$ cat src/rtl/vec_elem_seq.sv
// vec_elem_seq: per-instruction element-group beat sequencer; VEC_SEQ_MASK_EN adds v0_i lane masking
module vec_elem_seq #(
    parameter int XLEN  = 32,
    parameter int VLEN  = 512,
    parameter int LANES = 4,
    parameter int VLW   = $clog2(VLEN) + 1
) (
    input  logic             clk,
    input  logic             n_rst,
    input  logic             inst_valid_i,
    output logic             inst_ready_o,
    input  logic [XLEN-1:0]  inst_i,
    input  logic [VLW-1:0]   vl_i,
    input  logic [VLW-1:0]   vstart_i,
    input  logic             flush_i,
`ifdef VEC_SEQ_MASK_EN
    input  logic [VLEN-1:0]  v0_i,
`endif
    output logic             beat_valid_o,
    input  logic             beat_ready_i,
    output logic [XLEN-1:0]  beat_inst_o,
    output logic [VLW-1:0]   beat_idx_o,
    output logic [LANES-1:0] beat_lane_en_o,
    output logic             beat_first_o,
    output logic             beat_last_o,
    output logic             done_o,
    output logic             busy_o
);
    localparam logic [1:0] S_IDLE = 2'd0;
    localparam logic [1:0] S_RUN  = 2'd1;
    localparam logic [1:0] S_DONE = 2'd2;

    logic [1:0]      state;
    logic [XLEN-1:0] inst_q;
    logic [VLW-1:0]  vl_q;
    logic [VLW-1:0]  vstart_q;
    logic [VLW-1:0]  idx_q;
    logic            first_q;
    logic            run;
    logic            last;

    assign run            = state == S_RUN;
    assign last           = ({1'b0, idx_q} + (VLW+1)'(LANES)) >= {1'b0, vl_q};
    assign inst_ready_o   = state == S_IDLE;
    assign busy_o         = state != S_IDLE;
    assign done_o         = state == S_DONE;
    assign beat_valid_o   = run;
    assign beat_first_o   = run && first_q;
    assign beat_last_o    = run && last;
    assign beat_inst_o    = inst_q;
    assign beat_idx_o     = idx_q;

    genvar i;
    for (i = 0; i < LANES; i++) begin : g_lane
        logic [VLW-1:0] e;
        assign e = idx_q + VLW'(i);
`ifdef VEC_SEQ_MASK_EN
        assign beat_lane_en_o[i] = run && e >= vstart_q && e < vl_q &&
                                   (inst_q[25] || v0_i[e[$clog2(VLEN)-1:0]]);
`else
        assign beat_lane_en_o[i] = run && e >= vstart_q && e < vl_q;
`endif
    end

    always_ff @(posedge clk or negedge n_rst) begin
        if (!n_rst) begin
            state    <= S_IDLE;
            inst_q   <= '0;
            vl_q     <= '0;
            vstart_q <= '0;
            idx_q    <= '0;
            first_q  <= 1'b0;
        end else if (flush_i) begin
            state <= S_IDLE;
        end else if (state == S_IDLE && inst_valid_i) begin
            inst_q   <= inst_i;
            vl_q     <= vl_i;
            vstart_q <= vstart_i;
            idx_q    <= vstart_i & ~VLW'(LANES - 1);
            first_q  <= 1'b1;
            state    <= (vstart_i >= vl_i) ? S_DONE : S_RUN;
        end else if (run && beat_ready_i) begin
            first_q <= 1'b0;
            idx_q   <= last ? idx_q : idx_q + VLW'(LANES);
            state   <= last ? S_DONE : S_RUN;
        end else if (state == S_DONE) begin
            state <= S_IDLE;
        end
    end
endmodule

$ cat config.mk
export PLATFORM = ihp-sg13g2
export DESIGN_NAME = vec_elem_seq
export DESIGN_NICKNAME = d
export VERILOG_FILES = /design/src/rtl/vec_elem_seq.sv
export SDC_FILE = /design/constraint.sdc
export NUM_CORES = 1
export LEC_CHECK = 0
export BUFFER_PORTS_ARGS = -buffer_cell sg13g2_buf_2
export CORE_MARGIN = 25
export CORE_UTILIZATION = 49
export CTS_BUF_LIST = sg13g2_buf_8 sg13g2_buf_16
export CTS_CLUSTER_DIAMETER = 30
export DETAILED_ROUTE_END_ITERATION = 6
export GPL_ROUTABILITY_DRIVEN = 0
export GPL_TIMING_DRIVEN = 0
export PLACE_DENSITY = 0.79
export SYNTH_ARGS = -nofsm -noshare
export SYNTH_HDL_FRONTEND = slang
export SYNTH_SLANG_ARGS = --single-unit
$ cat constraint.sdc
create_clock -name clk -period 1.68 [get_ports clk]
set_input_delay 0.252 -clock clk [delete_from_list [all_inputs] [get_ports clk]]
set_output_delay 0.252 -clock clk [all_outputs]
set_load 0.02 [all_outputs]
==> results of run 1 <==
## flip-flops by register name, summed over array words and instances (netlist names)
signal       cells
beat_idx_o       8
beat_inst_o     32
first_q          1
state            2
vl_q            10
vstart_q        10
## power breakdown
part / switching [mW] / internal [mW] / total (mW)
clock network: 0.591 / 1.45 / 2.04
logic: 1.78 / 1.61 / 3.39
registers: 0.289 / 2.85 / 3.14
total: 2.66 / 5.91 / 8.57
## how the worst min path moves through the flow
| stage | from | to | slack (ns) | depth (start not counted) |
|---|---|---|---|---|
| after floorplan | vstart_q[3] | vstart_q[3] | 0.27 | 2 |
| after global placement | vstart_q[3] | vstart_q[3] | 0.30 | 2 |
| after detailed placement | vstart_q[3] | vstart_q[3] | 0.30 | 2 |
| after CTS | vstart_i[6] | vstart_q[6] | 0.12 | 3 |
| after global routing | inst_i[18] | beat_inst_o[18] | 0.12 | 2 |
| final | vstart_i[6] | vstart_q[6] | 0.13 | 3 |
## critical path, stage by stage (launching register included)
cell	delay (ns)
dfrbpq_2	0.20
buf_8	0.08
and4_1	0.18
buf_8	0.09
nand3_1	0.07
buf_4	0.10
xnor2_1	0.14
nor2_2	0.07
or4_1	0.23
a221oi_1	0.19
buf_4	0.15
buf_8	0.08
mux2_1	0.15
a221oi_1	0.15
## stage by stage
stage / setup TNS (ns) / hold slack, ns / utilization [%]
global route: -5.02 / 0.125 / 71.7
detailed placement: -9.44 / 0.298 / 59.2
global placement: -0.865 / 0.297 / 58.0
CTS: -3.13 / 0.119 / 70.4
finish: -3.74 / 0.131 / 71.7
floorplan: -0.107 / 0.273 / -
## logic make-up (layout without fill, tap and decap cells)
logic type | after synthesis | count (layout) | synth area share (%)
AO/OA/AOI/OAI | 94 | 94 | 14.4
XOR/XNOR | 5 | 5 | 1.09
buffers and inverters | 49 | 266 | 6.45
flip-flops | 63 | 63 | 46.5
multiplexers | 45 | 45 | 12.3
other | 1 | 2 | 0.109
AND/OR/NAND/NOR | 141 | 141 | 19.2
## routing by layer
| layer | global-route usage (%) | vias to the layer above | share of wire [%] |
|---|---|---|---|
| Metal1 | - | 1868 | - |
| Metal2 | 22.1 | 1807 | 47 |
| Metal3 | 14.2 | 286 | 44 |
| Metal4 | 1.03 | 2 | 8.6 |
| Metal5 | 0 | - | 0.10 |
## cell usage in the layout (no fill, tap or decap), drive strengths merged
cell      n
buf     231
dfrbpq   63
mux2     45
o21ai    42
nand2    38
inv      35
a21oi    24
nand2b   22
nor2b    15
nor2     13
a221oi   11
a22oi    10
nand3     9
and2      8
nor3      8
a21o      7
nand3b    7
nor4      6
xnor2     5
or2       4
or3       3
and3      3
nand4     2
or4       2
tielo     2
and4      1
## area by class of cell
type                       count  share of cell area [%]
buffer                        24                    2.93
sequential                    63                    32.9
multi-input combinational    285                    34.5
timing repair buffer         190                    19.5
clock buffer                  17                    7.97
tie                            2                   0.154
clock inverter                15                   0.869
inverter                      20                    1.18
## what timing repair did
action                     CTS  global route
setup endpoints to repair   43            49
gates cloned                 0             0
resized for setup           48            32
pin swaps                   34            31
hold buffers                 0             0
setup buffers               69            22
==> run_results.csv, run 1 <==
group,metric,value,unit
die,row_count,30,
clocking,clk_pin_slew,0.03,ns
run_status,violations,"fanout limit, setup timing",
placement,io_buffers,105,
critical_path,cp.arrival,2.17,ns
critical_path,critPathMaxFanout,4,
timing,fin_worst_skew,0.00613,ns
clocking,clockBufferDepth,2,
timing,max_freq,492,MHz
die,dieArea,27700,um2
cells_and_area,diodes,0,
global_routing,grt_max_degree,17,
critical_path,cp-endpoint,"beat_idx_o[6]",
die,initial_core_util,50.6,%
power,pwr_density_cell,911,nW/um2
critical_path,worstSetupEndpointType,"flop",
clocking,htreeDepth,4,
timing,finalHoldViolCount,0,
critical_path,critPathLaunchType,"flop",
detailed_routing,drt_wl_total,18.8,mm
cells_and_area,fin_cells,616,
global_routing,grt_usage,9.09,%
clocking,cts_made_buffers,17,
global_routing,antenna_found_initial,0,
critical_path,rr_worst_depth,13,
placement,place_area,7770,um2
critical_path,cp.required,1.82,ns
timing,slew-limit-headroom,88.7,%
cells_and_area,num-fill-cells,524,
clocking,insertion_delay,0.29,ns
placement,dpl.cell_count,526,
logic_synthesis,yosysWarnings,1,
clocking,cts_sinks,63,
logic_synthesis,synth_top_cells_by_count,"63 x dfrbpq_1, 45 x mux2_1, 42 x o21ai_1",
clocking,ctsRootBufferMaster,"buf_8",
cells_and_area,drive_gt1_share,31.7,%
logic_synthesis,netlist_area,6640,um2
detailed_routing,drtAntennaViolNets,0,
timing,finalCritPeriodShare,121,%
logic_synthesis,yosysSeqAreaShare,46.5,%
detailed_routing,wl_metal4,1.61,mm
detailed_routing,drc_errors,0,
run_status,outcome,"complete, but fails checks",
cells_and_area,seq_area,3090,um2
die,die_h,166,um
power,p_total,8.57,mW
logic_synthesis,synth.area.top_cells,"dfrbpq_1 46%, mux2_1 12%, o21ai_1 5.7%",
power,power.leakage,330,nW
power,ir_drop,0.0134,V
timing,finalSetupViolations,15,
logic_synthesis,avgSynthCellArea,16.7,um2
global_routing,grt_pass1_vias,3998,
worst_hold_path,hold_class,"input pin to flop",
clocking,cts_tree,"done",
logic_synthesis,synth_top_area_share,46.5,%
die,taps,0,
timing,setup_ws,-0.354,ns
critical_path,r2r_slack,-0.35,ns
placement,post-dp-hpwl,13.2,mm
logic_synthesis,yosysMostFrequentCell,"dfrbpq_1",
detailed_routing,drtIter0Drc,346,
critical_path,rr_endpoint,"beat_idx_o[6]",
timing,min_period,2.03,ns
timing,fanout_violations,1,
placement,preCtsSetupSlack,-0.582,ns
detailed_routing,wl_metal3,8.23,mm
die,die_x,166,um
die,ios,109,
logic_synthesis,synth_ff_type,"dfrbpq_1",
timing,drv_slew,0,
detailed_routing,vias,3963,
logic_synthesis,ys_ff_latch,63,
cells_and_area,syn_to_final_growth,41.6,%
global_routing,gr-total-overflow,0,
critical_path,timing.rr.start,"beat_idx_o[2]",
critical_path,critPathKind,"flop to flop",
timing,grt_setup_unrepaired,"true",
logic_synthesis,yosysUniqueCellTypes,31,
cells_and_area,design_area,9400,um2
detailed_routing,firstDrtPassIters,5,
detailed_routing,drt-metal2-wl,8.91,mm
logic_synthesis,yosysTopAreaCell,"dfrbpq_1",
detailed_routing,routed_via_density,6.43,
critical_path,critPathLaunch,"beat_idx_o[2]",
logic_synthesis,syn_inst,398,
timing,tightest_slew,0.284,ns
global_routing,grt_pass1_wl,28.6,mm
die,core_area,13100,um2
cells_and_area,nNetsFinal,660,
detailed_routing,wl_per_cell,30.5,um
cells_and_area,multi_input_area,3240,um2
flow_run,maxCapViolCount,0,
(Power assumes the default switching activity.)
==> run 2, diff against run 1 <==
Settings changed: CELL_PAD_IN_SITES_DETAIL_PLACEMENT from default to 0, CELL_PAD_IN_SITES_GLOBAL_PLACEMENT from default to 1, CORE_UTILIZATION 49 to 38, PLACE_DENSITY 0.79 to default, PLACE_DENSITY_LB_ADDON from default to 0.1.
==> run 2 against run 1 <==
The run still ends with fanout limit, setup timing unresolved. Critical path depth shrank 1. Final area fell by 1.4%. Sequential share of layout area rose by 0.52 points. Worst hold slack lost 0.011 ns. Wire length shrank 3.8%. Maximum frequency increased by 3.0%. Register-to-register slack gained 0.06 ns. Largest power group is now registers. Highest routed layer is now Metal4.
==> run_results.csv, run 2 (synthesis results as in run 1) <==
group,metric,value,unit
placement,preCtsSetupSlack,-0.559,ns
clocking,htreeDepth,4,
detailed_routing,drt_wl_total,18.1,mm
run_status,violations,"fanout limit, setup timing",
cells_and_area,nNetsFinal,656,
worst_hold_path,min_to,"vstart_q[6]",
clocking,postCtsHoldBufs,0,
timing,tightest_slew,0.341,ns
clocking,clk_pin_slew,0.03,ns
timing,slew-limit-headroom,86.4,%
power,pwr_density_cell,896,nW/um2
critical_path,cp.required,1.84,ns
cells_and_area,largest_reg_flops,32,
timing,setup_ws,-0.294,ns
timing,finalHoldViolCount,0,
power,seqPwrFrac,37.9,%
placement,dpl.cell_count,527,
critical_path,r2r_slack,-0.29,ns
timing,drv_slew,0,
worst_hold_path,holdPathStages,3,
detailed_routing,vias,3556,
worst_hold_path,min-delay-start,"vstart_i[6]",
global_routing,grt_pass1_wl,27.0,mm
critical_path,worst_path_dominant_cell_family,"compound AO/OA/AOI/OAI gates",
cells_and_area,syn_to_final_growth,39.6,%
clocking,cts_tree,"done",
global_routing,gr-total-overflow,0,
global_routing,antenna_found_initial,0,
critical_path,cp.arrival,2.13,ns
timing,tns,-3.15,ns
clocking,ctsRootBufferMaster,"buf_8",
die,ios,109,
critical_path,critPathMaxFanout,6,
clocking,clockBufferDepth,2,
cells_and_area,drive_gt1_share,29.3,%
placement,post-dp-hpwl,13.9,mm
worst_hold_path,hold_class,"input pin to flop",
cells_and_area,layout_common_cells,"112 x buf_2, 81 x buf_1, 56 x dfrbpq_1",
power,p_sw_share,30.1,%
power,combPwrFrac,37.6,%
timing,whs,0.120,ns
die,core_area,16900,um2
die,taps,0,
die,row_count,34,
power,power.leakage,542,nW
power,p_total,8.31,mW
detailed_routing,firstDrtPassIters,5,
clocking,cts_sinks,63,
critical_path,critPathLaunchType,"flop",
die,initial_core_util,39.3,%
detailed_routing,routed_via_density,5.83,
critical_path,crit_path_frequent_cell,"a221oi_1",
detailed_routing,wl_per_cell,29.6,um
cells_and_area,diodes,0,
run_status,outcome,"complete, but fails checks",
power,ir_drop,0.00873,V
global_routing,grt_usage,7.34,%
die,die_h,182,um
critical_path,rr_worst_depth,12,
cells_and_area,final_common_cell,"buf_2",
clocking,insertion_delay,0.30,ns
critical_path,cp_slowest_stage_delay,0.24,ns
timing,finalCritPeriodShare,117,%
placement,io_buffers,105,
critical_path,crit_buf_inv,4,
global_routing,grt_pass1_vias,3767,
critical_path,rr_endpoint,"beat_idx_o[6]",
power,clkPwrFrac,24.5,%
timing,fanout_violations,1,
critical_path,worstSetupEndpointType,"flop",
die,die_x,182,um
timing,grt_setup_unrepaired,"true",
power,power_switching,2.50,mW
timing,fin_worst_skew,0.0173,ns
power,intPower,5.80,mW
critical_path,slowest_stage,"or4_1",
timing,finalSetupViolations,15,
clocking,cts_made_buffers,17,
critical_path,path_cells,"buf_2 -> buf_1 -> nand2_2 -> xnor2_1 -> a221oi_1 -> nor3_2 -> or4_1 -> a221oi_1 -> buf_4 -> buf_16 -> mux2_1 -> a221oi_1",
die,dieArea,33200,um2
critical_path,timing.rr.start,"beat_idx_o[2]",
critical_path,critPathKind,"flop to flop",
global_routing,grt_max_degree,17,
detailed_routing,drtAntennaViolNets,0,
cells_and_area,fin_cells,610,
timing,max_freq,507,MHz
flow_run,maxCapViolCount,0,
detailed_routing,drc_errors,0,
timing,min_period,1.97,ns
detailed_routing,drtIter0Drc,165,
-- run 2: cell types whose count changed in the layout (fill, tap and decap cells not counted), sizes merged --
| cell | previous run | this run |
|---|---|---|
| buf | 231 | 227 |
| inv | 35 | 33 |
-- run 2: final cells by class --
class,instances,area [um2]
multi-input combinational,285,3230
fill,974,7630
inverter,20,109
timing repair buffer,188,1730
clock buffer,17,749
sequential,63,3100
buffer,22,267
clock inverter,13,70.8
tie,2,14.5
-- run 2: how the worst max path moves through the flow --
stage                  startpoint  slack [ns]                 to  cells after the start
floorplan           beat_idx_o[4]       -0.11      beat_idx_o[6]                     13
global placement    beat_idx_o[3]       -0.27      beat_idx_o[6]                     10
detailed placement  beat_idx_o[3]       -0.56      beat_idx_o[6]                     12
CTS                 beat_idx_o[2]       -0.23  beat_lane_en_o[0]                     11
global route        beat_idx_o[2]       -0.38        beat_last_o                     13
finish              beat_idx_o[2]       -0.29      beat_idx_o[6]                     12
-- run 2: metrics by stage --
step / instance area (um2) / util, %
6_report: 9270 / 54.8
3_3_place_gp: 7610 / 45.0
2_1_floorplan: 6660 / -
5_1_grt: 9270 / 54.8
4_1_cts: 9080 / 53.7
3_5_place_dp: 7780 / 46.0
-- run 2: repair_timing --
action,in CTS,in global routing
setup buffers,43,19
pin swaps,30,25
gates resized for setup,44,19
setup endpoints to repair,41,46
-- run 2: routing by layer --
layer   GRT usage [%]  up-vias  share of wire [%]  wire [um]
Metal1              -     1860                  -          -
Metal4         0.0536        0                2.1        378
Metal3           12.2       69                 47       8420
Metal5              0        -                  0          0
Metal2           17.7     1627                 51       9260
-- run 2: power groups by stage --
stage | logic, mW | registers [mW] | clock network, mW
2_1_floorplan | 1.55 | 3.28 | 0
3_3_place_gp | 2.62 | 3.09 | 0
3_5_place_dp | 2.66 | 3.11 | 0
4_1_cts | 3.01 | 3.15 | 2.07
5_1_grt | 3.40 | 3.21 | 2.14
6_report | 3.12 | 3.15 | 2.04
-- run 2: tightest hold or removal path, cell delays in order --
cell and delay [ns]:
buf_2 0.06, nand2_1 0.03, o21ai_1 0.04
